===== src/rtl/regfile_wb_arbiter_pkg.sv =====
// spu_wb_pkg: shared types and helpers for the register-file write-back arbiter.
//   wb_req_t  - one buffered write-back request (rt / data / issue-order tag)
//   src_t     - request source (even or odd execution pipe)
//   seq_older - wrap-aware issue-order comparison on a configurable tag width
package spu_wb_pkg;

    localparam int unsigned RF_ADDR_W = 7;
    localparam int unsigned RF_DATA_W = 128;
    // Storage width of the sequence tag inside wb_req_t. The arbiter's SEQ_W
    // parameter selects how many low bits take part in the age comparison
    // and must not exceed this value.
    localparam int unsigned SEQ_MAX_W = 16;

    typedef struct packed {
        logic [RF_ADDR_W-1:0] rt;
        logic [RF_DATA_W-1:0] data;
        logic [SEQ_MAX_W-1:0] seq;
    } wb_req_t;

    typedef enum logic {
        SRC_EVEN = 1'b0,
        SRC_ODD  = 1'b1
    } src_t;

    // True when tag a was issued before tag b, i.e. (a - b) taken as a
    // signed seq_w-bit quantity is negative. The shift moves bit seq_w-1 of
    // the difference to the MSB, discarding everything above the tag width.
    function automatic logic seq_older(input logic [SEQ_MAX_W-1:0] a,
                                       input logic [SEQ_MAX_W-1:0] b,
                                       input int unsigned          seq_w);
        logic [SEQ_MAX_W-1:0] diff;
        diff = (a - b) << (SEQ_MAX_W - seq_w);
        return diff[SEQ_MAX_W-1];
    endfunction

endpackage


===== src/rtl/regfile_wb_arbiter_if.sv =====
// regfile_wb_arbiter_if: write-back request bus from the two execution pipes
// plus the shared register-file write port toward decode.
//   ev_* / od_*   - per-pipe request (valid, rt, data, seq) and ready
//   registerRT    - register-file write address
//   writeData     - register-file write data
//   regWriteEnable- register-file write strobe
// Modports: master = pipes / register file side, slave = arbiter.
interface regfile_wb_arbiter_if #(
    parameter int unsigned SEQ_W = 6
);
    logic                             ev_valid;
    logic [spu_wb_pkg::RF_ADDR_W-1:0] ev_rt;
    logic [spu_wb_pkg::RF_DATA_W-1:0] ev_data;
    logic [SEQ_W-1:0]                 ev_seq;
    logic                             ev_ready;

    logic                             od_valid;
    logic [spu_wb_pkg::RF_ADDR_W-1:0] od_rt;
    logic [spu_wb_pkg::RF_DATA_W-1:0] od_data;
    logic [SEQ_W-1:0]                 od_seq;
    logic                             od_ready;

    logic [spu_wb_pkg::RF_ADDR_W-1:0] registerRT;
    logic [spu_wb_pkg::RF_DATA_W-1:0] writeData;
    logic                             regWriteEnable;

    modport master (
        output ev_valid, ev_rt, ev_data, ev_seq,
        output od_valid, od_rt, od_data, od_seq,
        input  ev_ready, od_ready,
        input  registerRT, writeData, regWriteEnable
    );

    modport slave (
        input  ev_valid, ev_rt, ev_data, ev_seq,
        input  od_valid, od_rt, od_data, od_seq,
        output ev_ready, od_ready,
        output registerRT, writeData, regWriteEnable
    );
endinterface


===== src/rtl/regfile_wb_arbiter_fifo.sv =====
// wb_fifo: DEPTH-entry synchronous FIFO of wb_req_t with asynchronous reset.
//   clk, reset          - clock, async active-high reset (clears pointers)
//   push, push_data     - write request; ignored while full, even on a pop
//   pop                 - remove head; ignored while empty
//   head                - current oldest entry (valid when !empty)
//   full, empty         - occupancy flags
//   entries, ent_valid  - full storage view, only with WB_PENDING_CHECK_EN
module wb_fifo
    import spu_wb_pkg::*;
#(
    parameter int unsigned DEPTH = 2
) (
    input  logic    clk,
    input  logic    reset,
    input  logic    push,
    input  wb_req_t push_data,
    input  logic    pop,
    output wb_req_t head,
    output logic    full,
    output logic    empty
`ifdef WB_PENDING_CHECK_EN
    ,
    output wb_req_t           entries [DEPTH],
    output logic [DEPTH-1:0]  ent_valid
`endif
);
    localparam int unsigned AW = (DEPTH > 1) ? $clog2(DEPTH) : 1;

    wb_req_t       mem [DEPTH];
    logic [AW-1:0] wr_ptr;
    logic [AW-1:0] rd_ptr;
    logic [AW:0]   count;
    logic          do_push;
    logic          do_pop;

    assign full    = (count == (AW+1)'(DEPTH));
    assign empty   = (count == '0);
    assign do_push = push && !full;
    assign do_pop  = pop && !empty;
    assign head    = mem[rd_ptr];

    always_ff @(posedge clk or posedge reset) begin
        if (reset) begin
            wr_ptr <= '0;
            rd_ptr <= '0;
            count  <= '0;
        end else begin
            if (do_push) wr_ptr <= wr_ptr + AW'(1);
            if (do_pop)  rd_ptr <= rd_ptr + AW'(1);
            unique case ({do_push, do_pop})
                2'b10:   count <= count + (AW+1)'(1);
                2'b01:   count <= count - (AW+1)'(1);
                default: ;
            endcase
        end
    end

    // Payload storage needs no reset; occupancy is tracked by count.
    always_ff @(posedge clk) begin
        if (do_push) mem[wr_ptr] <= push_data;
    end

`ifdef WB_PENDING_CHECK_EN
    assign entries = mem;

    // Slot i is live when its distance from the read pointer is below count.
    always_comb begin
        ent_valid = '0;
        for (int unsigned i = 0; i < DEPTH; i++) begin
            ent_valid[i] = ({1'b0, AW'(i) - rd_ptr} < count);
        end
    end
`endif

endmodule


===== src/rtl/regfile_wb_arbiter.sv =====
// regfile_wb_arbiter: shares the decode-stage register-file write port between
// the even and odd execution pipes. Each pipe feeds a private wb_fifo; one
// head is drained per cycle onto registered write-port outputs. Arbitration
// is round-robin between differing destinations; when both heads target the
// same register the older issue-order tag wins and the round-robin pointer
// is left alone.
//   clk, reset     - clock, asynchronous active-high reset
//   bus            - regfile_wb_arbiter_if.slave (pipe requests, write port)
//   conflict_cnt   - saturating count of same-RT head conflicts
//   idle           - both FIFOs empty and no write in flight
// Optional (macro WB_PENDING_CHECK_EN):
//   chk_ra/rb/rc   - decode source registers to probe
//   pend_ra/rb/rc  - a buffered or in-flight write targets that register
module regfile_wb_arbiter
    import spu_wb_pkg::*;
#(
    parameter int unsigned DEPTH = 2,
    parameter int unsigned SEQ_W = 6,   // must be <= SEQ_MAX_W
    parameter int unsigned CNT_W = 16
) (
    input  logic                 clk,
    input  logic                 reset,
    regfile_wb_arbiter_if.slave  bus,
    output logic [CNT_W-1:0]     conflict_cnt,
    output logic                 idle
`ifdef WB_PENDING_CHECK_EN
    ,
    input  logic [RF_ADDR_W-1:0] chk_ra,
    input  logic [RF_ADDR_W-1:0] chk_rb,
    input  logic [RF_ADDR_W-1:0] chk_rc,
    output logic                 pend_ra,
    output logic                 pend_rb,
    output logic                 pend_rc
`endif
);
    wb_req_t ev_req, od_req;
    wb_req_t ev_head, od_head;
    logic    ev_full, ev_empty, od_full, od_empty;
    logic    ev_pop, od_pop;

    src_t    rr_ptr, rr_next;
    logic    grant_v;
    src_t    grant_src;
    logic    conflict;
    wb_req_t win;

    logic [RF_ADDR_W-1:0] wr_rt;
    logic [RF_DATA_W-1:0] wr_data;
    logic                 wr_en;

`ifdef WB_PENDING_CHECK_EN
    wb_req_t          ev_ent [DEPTH];
    wb_req_t          od_ent [DEPTH];
    logic [DEPTH-1:0] ev_vld;
    logic [DEPTH-1:0] od_vld;
`endif

    assign ev_req = '{rt: bus.ev_rt, data: bus.ev_data, seq: SEQ_MAX_W'(bus.ev_seq)};
    assign od_req = '{rt: bus.od_rt, data: bus.od_data, seq: SEQ_MAX_W'(bus.od_seq)};

    wb_fifo #(.DEPTH(DEPTH)) u_ev_fifo (
        .clk       (clk),
        .reset     (reset),
        .push      (bus.ev_valid),
        .push_data (ev_req),
        .pop       (ev_pop),
        .head      (ev_head),
        .full      (ev_full),
        .empty     (ev_empty)
`ifdef WB_PENDING_CHECK_EN
        ,
        .entries   (ev_ent),
        .ent_valid (ev_vld)
`endif
    );

    wb_fifo #(.DEPTH(DEPTH)) u_od_fifo (
        .clk       (clk),
        .reset     (reset),
        .push      (bus.od_valid),
        .push_data (od_req),
        .pop       (od_pop),
        .head      (od_head),
        .full      (od_full),
        .empty     (od_empty)
`ifdef WB_PENDING_CHECK_EN
        ,
        .entries   (od_ent),
        .ent_valid (od_vld)
`endif
    );

    // Round-robin pointer register.
    always_ff @(posedge clk or posedge reset) begin
        if (reset) rr_ptr <= SRC_EVEN;
        else       rr_ptr <= rr_next;
    end

    // Grant selection and next pointer.
    always_comb begin
        grant_v   = 1'b0;
        grant_src = SRC_EVEN;
        rr_next   = rr_ptr;
        conflict  = 1'b0;
        if (!ev_empty && !od_empty) begin
            grant_v = 1'b1;
            if (ev_head.rt == od_head.rt) begin
                // Age wins on a shared destination; equal tags favour EVEN.
                conflict  = 1'b1;
                grant_src = seq_older(od_head.seq, ev_head.seq, SEQ_W) ? SRC_ODD : SRC_EVEN;
            end else begin
                grant_src = rr_ptr;
                rr_next   = (rr_ptr == SRC_EVEN) ? SRC_ODD : SRC_EVEN;
            end
        end else if (!ev_empty) begin
            grant_v   = 1'b1;
            grant_src = SRC_EVEN;
        end else if (!od_empty) begin
            grant_v   = 1'b1;
            grant_src = SRC_ODD;
        end
    end

    // Pop strobes and winning head.
    always_comb begin
        ev_pop = grant_v && (grant_src == SRC_EVEN);
        od_pop = grant_v && (grant_src == SRC_ODD);
        win    = (grant_src == SRC_ODD) ? od_head : ev_head;
    end

    // Registered write port; address and data hold when nothing is granted.
    always_ff @(posedge clk or posedge reset) begin
        if (reset) begin
            wr_en        <= 1'b0;
            wr_rt        <= '0;
            wr_data      <= '0;
            conflict_cnt <= '0;
        end else begin
            wr_en <= grant_v;
            if (grant_v) begin
                wr_rt   <= win.rt;
                wr_data <= win.data;
            end
            if (conflict && (conflict_cnt != '1)) begin
                conflict_cnt <= conflict_cnt + CNT_W'(1);
            end
        end
    end

    assign bus.registerRT     = wr_rt;
    assign bus.writeData      = wr_data;
    assign bus.regWriteEnable = wr_en;
    assign bus.ev_ready       = !ev_full;
    assign bus.od_ready       = !od_full;
    assign idle               = ev_empty && od_empty && !wr_en;

`ifdef WB_PENDING_CHECK_EN
    logic [RF_ADDR_W-1:0] chk [3];
    logic [2:0]           pend;

    assign chk = '{chk_ra, chk_rb, chk_rc};

    always_comb begin
        pend = '0;
        for (int unsigned c = 0; c < 3; c++) begin
            if (wr_en && (wr_rt == chk[c])) pend[c] = 1'b1;
            for (int unsigned i = 0; i < DEPTH; i++) begin
                if (ev_vld[i] && (ev_ent[i].rt == chk[c])) pend[c] = 1'b1;
                if (od_vld[i] && (od_ent[i].rt == chk[c])) pend[c] = 1'b1;
            end
        end
    end

    assign pend_ra = pend[0];
    assign pend_rb = pend[1];
    assign pend_rc = pend[2];
`endif

endmodule


===== src/flat_wrapper.sv =====
// flat-port wrapper written by rule: the top's interface ports become plain ports
module regfile_wb_arbiter_flat import spu_wb_pkg::*;
#(
    parameter int unsigned DEPTH = 2,
    parameter int unsigned SEQ_W = 6,                          
    parameter int unsigned CNT_W = 16
)
  (clk, reset, conflict_cnt, idle, bus_ev_valid, bus_ev_rt, bus_ev_data, bus_ev_seq, bus_od_valid, bus_od_rt, bus_od_data, bus_od_seq, bus_ev_ready, bus_od_ready, bus_registerRT, bus_writeData, bus_regWriteEnable);
  regfile_wb_arbiter_if #(.SEQ_W(SEQ_W)) bus_i ();
  input  logic clk;
  input  logic reset;
  output logic [CNT_W-1:0] conflict_cnt;
  output logic idle;
  input wire logic [$bits(bus_i.ev_valid)-1:0] bus_ev_valid;
  input wire logic [$bits(bus_i.ev_rt)-1:0] bus_ev_rt;
  input wire logic [$bits(bus_i.ev_data)-1:0] bus_ev_data;
  input wire logic [$bits(bus_i.ev_seq)-1:0] bus_ev_seq;
  input wire logic [$bits(bus_i.od_valid)-1:0] bus_od_valid;
  input wire logic [$bits(bus_i.od_rt)-1:0] bus_od_rt;
  input wire logic [$bits(bus_i.od_data)-1:0] bus_od_data;
  input wire logic [$bits(bus_i.od_seq)-1:0] bus_od_seq;
  output wire logic [$bits(bus_i.ev_ready)-1:0] bus_ev_ready;
  output wire logic [$bits(bus_i.od_ready)-1:0] bus_od_ready;
  output wire logic [$bits(bus_i.registerRT)-1:0] bus_registerRT;
  output wire logic [$bits(bus_i.writeData)-1:0] bus_writeData;
  output wire logic [$bits(bus_i.regWriteEnable)-1:0] bus_regWriteEnable;
  assign bus_i.ev_valid = bus_ev_valid;
  assign bus_i.ev_rt = bus_ev_rt;
  assign bus_i.ev_data = bus_ev_data;
  assign bus_i.ev_seq = bus_ev_seq;
  assign bus_i.od_valid = bus_od_valid;
  assign bus_i.od_rt = bus_od_rt;
  assign bus_i.od_data = bus_od_data;
  assign bus_i.od_seq = bus_od_seq;
  assign bus_ev_ready = bus_i.ev_ready;
  assign bus_od_ready = bus_i.od_ready;
  assign bus_registerRT = bus_i.registerRT;
  assign bus_writeData = bus_i.writeData;
  assign bus_regWriteEnable = bus_i.regWriteEnable;
  regfile_wb_arbiter #(.DEPTH(DEPTH), .SEQ_W(SEQ_W), .CNT_W(CNT_W)) u_core (.clk(clk), .reset(reset), .bus(bus_i), .conflict_cnt(conflict_cnt), .idle(idle));
endmodule

===== config.mk =====
export PLATFORM = asap7
export DESIGN_NAME = regfile_wb_arbiter_flat
export DESIGN_NICKNAME = d
export VERILOG_FILES = /design/src/rtl/regfile_wb_arbiter_pkg.sv /design/src/rtl/regfile_wb_arbiter_if.sv /design/src/rtl/regfile_wb_arbiter_fifo.sv /design/src/rtl/regfile_wb_arbiter.sv /design/src/flat_wrapper.sv
export SDC_FILE = /design/constraint.sdc
export NUM_CORES = 1
export LEC_CHECK = 0
export BUFFER_PORTS_ARGS = -buffer_cell BUFx2_ASAP7_75t_R
export CAP_MARGIN = 30
export CORE_MARGIN = 2
export CORE_UTILIZATION = 45
export CORNER = BC
export CTS_CLUSTER_DIAMETER = 50
export DETAILED_ROUTE_END_ITERATION = 6
export GPL_TIMING_DRIVEN = 0
export PLACE_DENSITY = 0.77
export SYNTH_ARGS = -nofsm -noshare
export SYNTH_HDL_FRONTEND = slang
export SYNTH_SLANG_ARGS = --single-unit

===== constraint.sdc =====
# times in ps, capacitances in fF
create_clock -name clk -period 830 [get_ports clk]
set_clock_uncertainty 10 [all_clocks]
set_input_delay 83 -clock clk [delete_from_list [all_inputs] [get_ports clk]]
set_output_delay 83 -clock clk [all_outputs]
set_load 2 [all_outputs]

# After elaboration in Yosys (flattened, before gate mapping)

Memories as Yosys holds them, arrays and structs flattened.
Cells that the tools add are included.

Register bits after elaboration: 161
RAM bits: 564
Bits of input ports: 286
Output and inout bits: 155
Memories: 2

$add $sub $neg: 10
Eq/ne operators: 8
Muxes and demuxes: 17
Bitwise operators: 2
Reductions and logical operators: 20

Memories:

| name                 | depth | width | read ports | clocked after Yosys merged registers in | wr ports | RTL line                      | source |
|---|---|---|---|---|---|---|---|
| u_core.u_ev_fifo.mem | 2     | 141   | 1          | 0                                       | 1        | regfile_wb_arbiter_fifo.sv:29 | `wb_req_t mem [DEPTH];` |
| u_core.u_od_fifo.mem | 2     | 141   | 1          | 0                                       | 1        | regfile_wb_arbiter_fifo.sv:29 |  |

Operators by type and width:

| kind                    | number |
|---|---|
| $mux W151               | 1 |
| $add A16 B1 Y16 const B | 1 |
| $ne A16 B16 Y1 const B  | 1 |
| $mux W1                 | 14 |
| $logic_and A1 B1 Y1     | 10 |
| $eq A2 B2 Y1 const B    | 4 |
| $pmux W2 S2             | 2 |
| $eq A7 B7 Y1            | 1 |
| $sub A6 B6 Y6           | 1 |
| $logic_not A1 Y1        | 5 |
| $add A1 B1 Y1 const B   | 4 |
| $add A2 B1 Y2 const B   | 2 |
| $eq A2 B1 Y1 const B    | 2 |
| $logic_not A2 Y1        | 2 |
| $reduce_bool A2 Y1      | 2 |
| $sub A2 B1 Y2 const B   | 2 |
| $not A1 Y1              | 2 |
| $reduce_and A2 Y1       | 1 |

# Logic depth before layout (Yosys ltp)

Gate-level depths: netlist of the first run.
An unclocked memory read counts as a cell.

Word-level depth: 10
Mapped depth: 11

# Hierarchy

A second synthesis of the first run with hierarchy kept.

Cell total of the unflattened synthesis: 4057
Area, all modules: 546.240 um^2

By module, submodules not included:

| module             | times used | cells an instance | area an instance (um^2) |
|---|---|---|---|
| wb_fifo            | 2          | 1489              | 192.616 |
| regfile_wb_arbiter | 1          | 1079              | 161.007 |

# Worst setup path after synthesis of the first run

No wires, ideal clock.

Kind: register to register
Start point: register u_core.u_od_fifo.rd_ptr
End point: register u_core.u_od_fifo.rd_ptr
Setup time: 14.7 ps
Data arrival time: 290.2 ps
Required time: 805.3 ps
Slack: 515.1 ps
Cell stages (with the launch flop): 12
Period minus slack after synthesis: 314.9 ps
Cell sequence: DFFASRHQNx1 BUFx6f AND2x2 AO21x1 XOR2x2 OR4x1 OR2x2 AO221x2 BUFx6f BUFx12f NAND2x1 XNOR2x2

Longest elaborated chain between the ends: 7
Elaborated cells between the ends (all ways): 9
Classes of those cells: add/sub (2); eq/ne (1); mux (3); reduce/logical (2); memory (1)

Ends and longest elaborated chain:

| element                | RTL line                      | source |
|---|---|---|
| from (decl)            | regfile_wb_arbiter_fifo.sv:31 | `logic [AW-1:0] rd_ptr;` |
| from (signal assigned) | regfile_wb_arbiter_fifo.sv:49 | `if (do_pop) rd_ptr <= rd_ptr + AW'(1);` |
| $mem_v2 Z2 W141        | n/a                           |  |
| $sub A6 B6 Y6          | regfile_wb_arbiter_pkg.sv:32  | `diff = (a - b) << (SEQ_MAX_W - seq_w);` |
| $mux W1                | regfile_wb_arbiter.sv:110     | `grant_src = seq_older(od_head.seq, ev_head.seq, SEQ_W) ? SRC_ODD : SRC_EVEN;` |
| $mux W1                | regfile_wb_arbiter.sv:107     | `if (ev_head.rt == od_head.rt) begin` |
| $mux W1                | regfile_wb_arbiter.sv:105     | `if (!ev_empty && !od_empty) begin` |
| $logic_and A1 B1 Y1    | regfile_wb_arbiter.sv:127     | `od_pop = grant_v && (grant_src == SRC_ODD);` |
| $logic_and A1 B1 Y1    | regfile_wb_arbiter_fifo.sv:39 | `assign do_pop = pop && !empty;` |

Parallel ways exist; a longest one is shown, timed or not.
A chain may end at the register's enable or synchronous reset.

# Worst setup path after layout of the first run

Start point: register u_core.u_ev_fifo.count[0]
End point: output idle

Longest elaborated chain between the ends: 3

Ends and longest elaborated chain:

| element                          | RTL line                      | source |
|---|---|---|
| from (decl)                      | regfile_wb_arbiter_fifo.sv:32 | `logic [AW:0] count;` |
| from (signal assigned)           | regfile_wb_arbiter_fifo.sv:51 | `2'b10: count <= count + (AW+1)'(1);` |
| from (signal assigned)           | regfile_wb_arbiter_fifo.sv:52 | `2'b01: count <= count - (AW+1)'(1);` |
| $logic_not A2 Y1                 | regfile_wb_arbiter_fifo.sv:37 | `assign empty = (count == '0);` |
| $logic_and A1 B1 Y1 (2 in a row) | regfile_wb_arbiter.sv:155     | `assign idle = ev_empty && od_empty && !wr_en;` |
| to (decl)                        | flat_wrapper.sv:13            | `output logic idle;` |

Every way passes these cells.

==> results of run 1 <==
-- logic make-up (layout without fill, tap and decap cells) --
family,Yosys count,in the layout,share of synthesized area (%)
other,1,161,0.009151
buffers and inverters,467,985,6.244
flip-flops,725,725,47.18
AO/OA/AOI/OAI,1265,1265,26.70
XOR/XNOR,29,29,0.9792
AND/OR/NAND/NOR,1030,1030,18.89
-- metal layers --
metal,share of wire (%),up-vias
M7,0.080,-
M5,5.2,4
M4,14,365
M3,45,2411
M6,0.015,2
M2,36,19185
M1,-,12825
-- stage by stage --
stage | total power [mW] | util (%) | worst slack [ps] | instances
after global routing | 8.266 | 51.55 | 386.8 | 4496
after global placement | 7.042 | 49.92 | 293.1 | 4417
after detailed placement | 7.081 | 50.04 | 460.5 | 4421
after CTS | 8.016 | 51.53 | 400.0 | 4493
final | 8.019 | 51.55 | 404.6 | 4496
after floorplan | 6.340 | - | 434.7 | 3677
-- report_power, final --
group	internal (mW)	switching, mW	leakage [nW]
Sequential	2.52	0.477	106
Combinational	2.01	2.05	172
Clock	0.469	0.491	14.6
-- worst max-delay path, cell delays in order (launching register included) --
cell         delay [ps]
DFFASRHQNx1          42
BUFx2                24
NAND2x1              18
BUFx2                36
NOR2x1               18
BUFx2                35
BUFx2                34
AND2x2               20
BUFx2                15
-- cells in the mapped netlist (39+ instances only) --
cell	number	area, um^2
OAI21x1	116	13.53
NAND2x1	229	20.03
AO21x1	863	75.50
AND2x2	89	7.786
OR2x2	115	10.06
BUFx2	271	19.76
NOR2x1	571	49.95
AO22x1	184	24.14
DFFHQNx1	564	164.5
AO22x2	39	5.686
DFFASRHQNx1	161	61.03
INVx1	179	7.829
-- repair_timing --
| item | CTS | global route |
|---|---|---|
| endpoints found under the hold margin | 0 | 5 |
| resized for setup | 0 | 0 |
| hold buffers | 0 | 3 |
-- final cells by class --
cell class	instances	area share [%]
Tie cell	161	1.297
Timing Repair Buffer	446	6.171
Clock buffer	56	2.514
Multi-Input combinational cell	2324	41.00
Buffer	286	4.031
Sequential cell	725	41.53
Inverter	181	1.472
Clock inverter	16	0.3706
Tap cell	301	1.617
-- sequential cells by signal, summed over array words and instances, names as in the netlist --
name / flops
u_core.u_od_fifo.count: 2
u_core.u_ev_fifo.wr_ptr: 1
u_core.u_od_fifo.mem: 282
u_core.u_od_fifo.rd_ptr: 1
u_core.u_ev_fifo.mem: 282
u_core.bus.registerRT: 7
u_core.u_ev_fifo.rd_ptr: 1
u_core.bus.regWriteEnable: 1
u_core.conflict_cnt: 16
u_core.u_od_fifo.wr_ptr: 1
u_core.rr_ptr: 1
u_core.bus.writeData: 128
u_core.u_ev_fifo.count: 2
-- worst paths after layout --
kind / start / end / depth (start not counted)
max in group asynchronous: reset / u_core.bus.writeData[12] / 4
min reg2reg: u_core.conflict_cnt[15] / u_core.conflict_cnt[15] / 1
min in group asynchronous: reset / u_core.bus.writeData[62] / 2
min: bus_od_data[117] / u_core.u_od_fifo.mem[0][123] / 2
max reg2reg: u_core.u_ev_fifo.rd_ptr / u_core.bus.writeData[73] / 11
max: u_core.u_ev_fifo.count[0] / idle / 8
==> results.yml, run 1 <==
placement:
  hpwl_um: 10250
  port_buffers: 439
  gp_congestion: 0.5828
  place_area_um2: 527.1
final_layout:
  fill_cells: 5468
  syn_to_final_growth_pct: 13.59
  final_common_cell: "AO21x1"
  final_area_um2: 542.9
  seqCellArea_um2: 225.5
  layout_common_cells: "AO21x1 (863), BUFx2 (724), NOR2x1 (571), DFFHQNx1 (564), NAND2x1 (229)"
  nets: 4450
  diodes: 0
  layout-drive-gt1-share_pct: 26.48
  multi_input_area_um2: 222.6
min_path:
  hold_class: "in2reg"
global_routing:
  overflow: 0
  first_global_vias: 31235
  grt_util_m3_pct: 22.35
  grt_use_total_pct: 11.83
  grt_use_m2_pct: 27.52
  use_m4_pct: 4.437
  grt_pass1_wl_um: 19580
  grt_max_degree: 42
  busiest_layer: "M2"
power_and_ir_drop:
  vdd_ir_drop_max_mv: 6.911
  powerDensity_nw_per_um2: 14770
  p_leak_nw: 293.4
routing:
  drtIter0Drc: 770
  m3_length_um: 6154
  drt-m2-wl_um: 4919
  firstDrtPassIters: 4
  vias: 34792
  routedWlPerCell_um: 3.054
  drc: 0
  via_per_inst: 7.738
  routed_wl_um: 13730
  antenna_left: 0
  dr_wl_m4_um: 1925
cts:
  clk_path_buf_depth: 3
  path_clk_slew_ps: 24
  root_buffer: "BUFx8"
  cts_tree: "built"
  clock-sinks: 725
  h-tree-depth: 2
  cts_made_buffers: 39
  insertion_delay_ps: 80
  postCtsSetupBuffers: 0
critical_path:
  crit_type: "reg2out"
  required_ps: 737
  cp.arrival_ps: 332
  worst_setup_path_end_kind: "output port"
  critPathLaunchType: "register"
  rrSetupSlack_ps: 439
  critPathMaxFanout: 10
floorplan:
  rows: 120
  fp.dieH_um: 36.59
  dieArea_um2: 1339
  core_um2: 1053
  start_util_pct: 45.38
  io_pins: 441
  die_x_um: 36.59
sta:
  finalHoldViolations: 0
  max_slew_margin_pct: 61.22
  finalCritPeriodShare_pct: 51.25
  setup_violations: 0
  period_needed_ps: 425.4
  rsz0062_at_grt: "false"
  fin_setup_tns_ps: 0
  drv_slew: 0
  worstMarginPinSlew_ps: 124.1
  hold_slack_ps: 4.387
  fmaxAchievable_mhz: 2351
yosys:
  async_reset_ff_share_pct: 22.21
  synth-seq-cells: 725
  syn_area_um2: 478.0
  synth.yosys.warnings: 1
  synth_cells: 3517
  ys.flop_type: "DFFHQNx1"
  synth.avg_cell_area_um2: 0.1359
  yosysUniqueCellTypes: 38
  seq_area_frac_synth_pct: 47.18
job:
  maxCapViolCount: 0
run_status:
  status: "complete, no violations"
Power figures use the tool's default switching activity.
==> run 2: changes to the inputs <==
==> constraint.sdc (replaced) <==
# times in ps, capacitances in fF
create_clock -name clk -period 408 [get_ports clk]
set_clock_uncertainty 10 [all_clocks]
set_input_delay 40.8 -clock clk [delete_from_list [all_inputs] [get_ports clk]]
set_output_delay 40.8 -clock clk [all_outputs]
set_load 2 [all_outputs]
==> results.yml, run 2 (synthesis results as in run 1) <==
run_status:
  status: "complete, no violations"
cts:
  h-tree-depth: 2
  postCtsSetupBuffers: 0
  holdBufCountCts: 901
  insertion_delay_ps: 81
  cts_tree: "built"
  root_buffer: "BUFx8"
  path_clk_slew_ps: 26
  cts_made_buffers: 39
  clock-sinks: 725
  cts_resized: 0
  clk_path_buf_depth: 3
placement:
  gp_congestion: 0.5828
  hpwl_um: 10250
  port_buffers: 439
  placedCellCount: 4421
critical_path:
  worst_setup_path_end_kind: "register"
  critPathLaunchType: "register"
  cp.arrival_ps: 440
  required_ps: 457
  crit_type: "reg2reg"
  critPathMaxFanout: 10
final_layout:
  syn_to_final_growth_pct: 33.31
  layout-drive-gt1-share_pct: 43.80
  diodes: 0
  nets: 5743
  final_common_cell: "BUFx2"
  layout_common_cells: "BUFx2 (2017), AO21x1 (863), NOR2x1 (571), DFFHQNx1 (564), NAND2x1 (229)"
  stdcell_count: 5789
power_and_ir_drop:
  p_switching_mw: 6.556
  vdd_ir_drop_max_mv: 13.77
  pwr-share-clk_pct: 11.3
  powerDensity_nw_per_um2: 27240
  p_seq_share_pct: 35.4
  p_leak_nw: 349.2
  intPower_mw: 10.80
  switching_share_pct: 37.78
  p_comb_share_pct: 53.3
  power_mw: 17.35
global_routing:
  overflow: 0
  grt_max_degree: 42
  first_global_vias: 36514
  grt_use_total_pct: 12.86
  grt_pass1_wl_um: 21640
floorplan:
  dieArea_um2: 1339
  fp.dieH_um: 36.59
  io_pins: 441
  rows: 120
  start_util_pct: 45.38
  die_x_um: 36.59
  core_um2: 1053
min_path:
  hold_class: "in2reg"
routing:
  routed_wl_um: 15830
  drc: 0
  antenna_left: 0
  drtIter0Drc: 889
  routedWlPerCell_um: 2.735
  via_per_inst: 7.269
  vias: 42083
  firstDrtPassIters: 6
  drt-m2-wl_um: 5124
  dr_wl_m4_um: 2300
  m3_length_um: 7787
sta:
  worstMarginPinSlew_ps: 115.3
  period_needed_ps: 391.1
  drv_slew: 0
  max_slew_margin_pct: 63.95
  finalCritPeriodShare_pct: 95.85
  finalHoldViolations: 0
  hold_slack_ps: 2.620
  fmaxAchievable_mhz: 2557
  fin_setup_tns_ps: 0
  rsz0062_at_grt: "false"
  setup_violations: 0
job:
  maxCapViolCount: 0
run 2: cell count changes in the layout (fill, tap and decap cells not counted):
cell	previous run	this run
BUFx2	724	2017
run 2: path summary, 6_finish.rpt:
check	from	end	slack, ps	depth (start not counted)
hold / removal	bus_ev_data[56]	u_core.u_ev_fifo.mem[0][62]	3	5
min in group asynchronous	reset	u_core.bus.writeData[63]	4	6
max in group asynchronous	reset	u_core.bus.writeData[8]	293	7
hold reg to reg	u_core.conflict_cnt[15]	u_core.conflict_cnt[15]	32	1
setup / recovery	u_core.u_od_fifo.rd_ptr	u_core.bus.writeData[73]	17	11
setup reg to reg	u_core.u_od_fifo.rd_ptr	u_core.bus.writeData[73]	17	11
run 2: power by group through the flow:
stage | Sequential, mW | Clock, mW | Combinational (mW)
global placement | 6.19 | 0 | 8.14
floorplan | 6.11 | 0 | 6.79
detailed placement | 6.19 | 0 | 8.21
global route | 6.20 | 2.02 | 9.58
finish | 6.14 | 1.96 | 9.25
CTS | 6.11 | 1.95 | 8.80
run 2: final cells by class:
class	instances	area, um^2
Clock inverter	16	2.012
Tap cell	301	8.777
Sequential cell	725	225.5
Fill cell	4760	416.1
Timing Repair Buffer	1739	127.8
Buffer	286	21.88
Tie cell	161	7.042
Inverter	181	7.990
Multi-Input combinational cell	2324	222.6
Clock buffer	56	13.65
run 2: layer usage:
layer  track usage [%]  vias up  part of all wire, %
M3               26.12     3605                   49
M5               3.287       10                  3.8
M6                   0        4                 0.11
M2               28.73    22599                   32
M7                   0        -                    0
M1                   -    15411                    -
M4               4.669      454                   15
run 2: metrics by stage:
stage,setup slack (ps),utilization (%),area (um^2)
after global placement,-86.71,49.92,525.7
after global routing,7.113,60.50,637.2
final,16.92,60.50,637.2
after CTS,20.24,57.76,608.4
after detailed placement,38.53,50.04,527.1
after floorplan,54.88,-,485.0
run 2: worst max-delay path, cell delays in order (launching register included):
cell and delay [ps]:
DFFASRHQNx1 66, INVx3 17, BUFx4f 22, AO21x1 24, XOR2x2 21, OR4x1 35
NOR2x1 20, OA21x2 42, BUFx3 30, BUFx2 28, AO22x1 23, AO22x1 17
==> run 3: changes to the inputs <==
--- a/config.mk
+++ b/config.mk
@@ -8,12 +8,12 @@
 export BUFFER_PORTS_ARGS = -buffer_cell BUFx2_ASAP7_75t_R
 export CAP_MARGIN = 30
 export CORE_MARGIN = 2
-export CORE_UTILIZATION = 45
+export CORE_UTILIZATION = 53
 export CORNER = BC
 export CTS_CLUSTER_DIAMETER = 50
 export DETAILED_ROUTE_END_ITERATION = 6
 export GPL_TIMING_DRIVEN = 0
-export PLACE_DENSITY = 0.77
+export PLACE_DENSITY = 0.85
 export SYNTH_ARGS = -nofsm -noshare
 export SYNTH_HDL_FRONTEND = slang
 export SYNTH_SLANG_ARGS = --single-unit
==> results.yml, run 3 (synthesis results as in run 1) <==
final_layout:
  layout-drive-gt1-share_pct: 42.44
  syn_to_final_growth_pct: 31.25
  fill_cells: 3659
  multi_input_area_um2: 222.6
  seqCellArea_um2: 225.5
  final_area_um2: 627.3
  layout_common_cells: "BUFx2 (1890), AO21x1 (863), NOR2x1 (571), DFFHQNx1 (564), NAND2x1 (229)"
  diodes: 0
  nets: 5615
  final_util_pct: 70.48
  final_common_cell: "BUFx2"
  stdcell_count: 5634
placement:
  place_area_um2: 526.0
  hpwl_um: 9759
  port_buffers: 439
  gp_congestion: 0.5889
  placedCellCount: 4395
power_and_ir_drop:
  powerDensity_nw_per_um2: 27840
  pwr-share-clk_pct: 11.5
  p_seq_share_pct: 35.3
  switching_share_pct: 37.79
  power_mw: 17.47
  p_comb_share_pct: 53.2
  p_leak_nw: 344.0
  intPower_mw: 10.87
  p_switching_mw: 6.601
  vdd_ir_drop_max_mv: 9.366
cts:
  clk_path_buf_depth: 3
  path_clk_slew_ps: 19
  root_buffer: "BUFx8"
  cts_made_buffers: 38
  insertion_delay_ps: 76
  clock-sinks: 725
  cts_tree: "built"
  postCtsSetupBuffers: 0
  h-tree-depth: 2
min_path:
  whs_path_depth: 5
  hold_class: "in2reg"
sta:
  finalCritPeriodShare_pct: 93.93
  fmaxAchievable_mhz: 2609
  drv_slew: 0
  period_needed_ps: 383.2
  worstMarginPinSlew_ps: 127.2
  finalHoldViolations: 0
  rsz0062_at_grt: "false"
  max_slew_margin_pct: 60.25
  setup_violations: 0
routing:
  drt-m2-wl_um: 4597
  routed_wl_um: 15900
  drtIter0Drc: 1065
  firstDrtPassIters: 4
  vias: 42512
  m3_length_um: 7869
  routedWlPerCell_um: 2.823
  dr_wl_m4_um: 2654
  drc: 0
  via_per_inst: 7.546
  antenna_left: 0
critical_path:
  cp.arrival_ps: 430
  worst_setup_path_end_kind: "register"
  required_ps: 455
  crit_type: "reg2reg"
  critPathLaunchType: "register"
  critPathMaxFanout: 10
  r2r_cells: 11
global_routing:
  first_global_vias: 36747
  grt_max_degree: 52
  grt_use_total_pct: 14.71
  overflow: 0
  grt_pass1_wl_um: 21360
floorplan:
  die_x_um: 34.03
  core_um2: 890.1
  io_pins: 441
  fp.dieH_um: 34.03
  rows: 110
  start_util_pct: 53.70
  dieArea_um2: 1158
run_status:
  status: "complete, no violations"
job:
  maxCapViolCount: 0
-- run 3: power by group through the flow --
| stage | Sequential (mW) | Clock (mW) | Combinational (mW) |
|---|---|---|---|
| after floorplan | 6.11 | 0 | 6.79 |
| after global placement | 6.18 | 0 | 8.07 |
| after detailed placement | 6.19 | 0 | 8.16 |
| after CTS | 6.11 | 1.98 | 8.80 |
| after global routing | 6.22 | 2.06 | 9.56 |
| final | 6.17 | 2.01 | 9.29 |
-- run 3: repair_timing --
action / CTS / global route
hold buffers: 894 / 276
endpoints found under the setup margin: 0 / 0
gates resized for setup: 0 / 0
endpoints found under the hold margin: 619 / 152
-- run 3: stage by stage --
| step | hold slack, ps | setup WS (ps) | TNS [ps] |
|---|---|---|---|
| floorplan | 27.56 | 54.88 | 0 |
| global placement | 29.22 | -79.85 | -9626 |
| detailed placement | 29.33 | 40.55 | 0 |
| CTS | -32.36 | 33.12 | 0 |
| global route | 0.8174 | 19.05 | 0 |
| finish | 3.709 | 24.77 | 0 |
-- run 3: cell type report --
| type | instances | area share, % |
|---|---|---|
| clock inverters | 6 | 0.1209 |
| multi-input cells | 2324 | 35.48 |
| tie cells | 161 | 1.123 |
| inverters | 181 | 1.274 |
| clock buffers | 63 | 2.433 |
| flip-flops and latches | 725 | 35.95 |
| repair buffers | 1612 | 18.85 |
| well taps | 276 | 1.283 |
| plain buffers | 286 | 3.489 |
-- run 3: worst paths after layout --
check / startpoint / slack, ps / to
max in group asynchronous: reset / 289 / u_core.bus.writeData[113]
min in group asynchronous: reset / 16 / u_core.bus.writeData[61]
worst min-delay path: bus_od_data[3] / 4 / u_core.u_od_fifo.mem[0][9]
worst max register to register: u_core.u_ev_fifo.rd_ptr / 25 / u_core.bus.writeData[127]
worst min register to register: u_core.conflict_cnt[15] / 33 / u_core.conflict_cnt[15]
worst max-delay path: u_core.u_ev_fifo.rd_ptr / 25 / u_core.bus.writeData[127]
-- run 3: critical path: stages (launching register included) --
cell	delay (ps)
DFFASRHQNx1	64
INVx2	20
BUFx6f	21
AO21x1	22
XOR2x2	21
OR4x1	37
NOR2x1	21
OA21x2	39
BUFx3	29
BUFx2	27
AO22x1	23
AO22x1	18
-- run 3: routing by layer --
layer | track usage (%) | part of all wire (%)
M7 | 0 | 0.10
M6 | 0 | 0.057
M5 | 3.885 | 4.8
M4 | 5.263 | 17
M3 | 30.70 | 49
M2 | 31.87 | 29
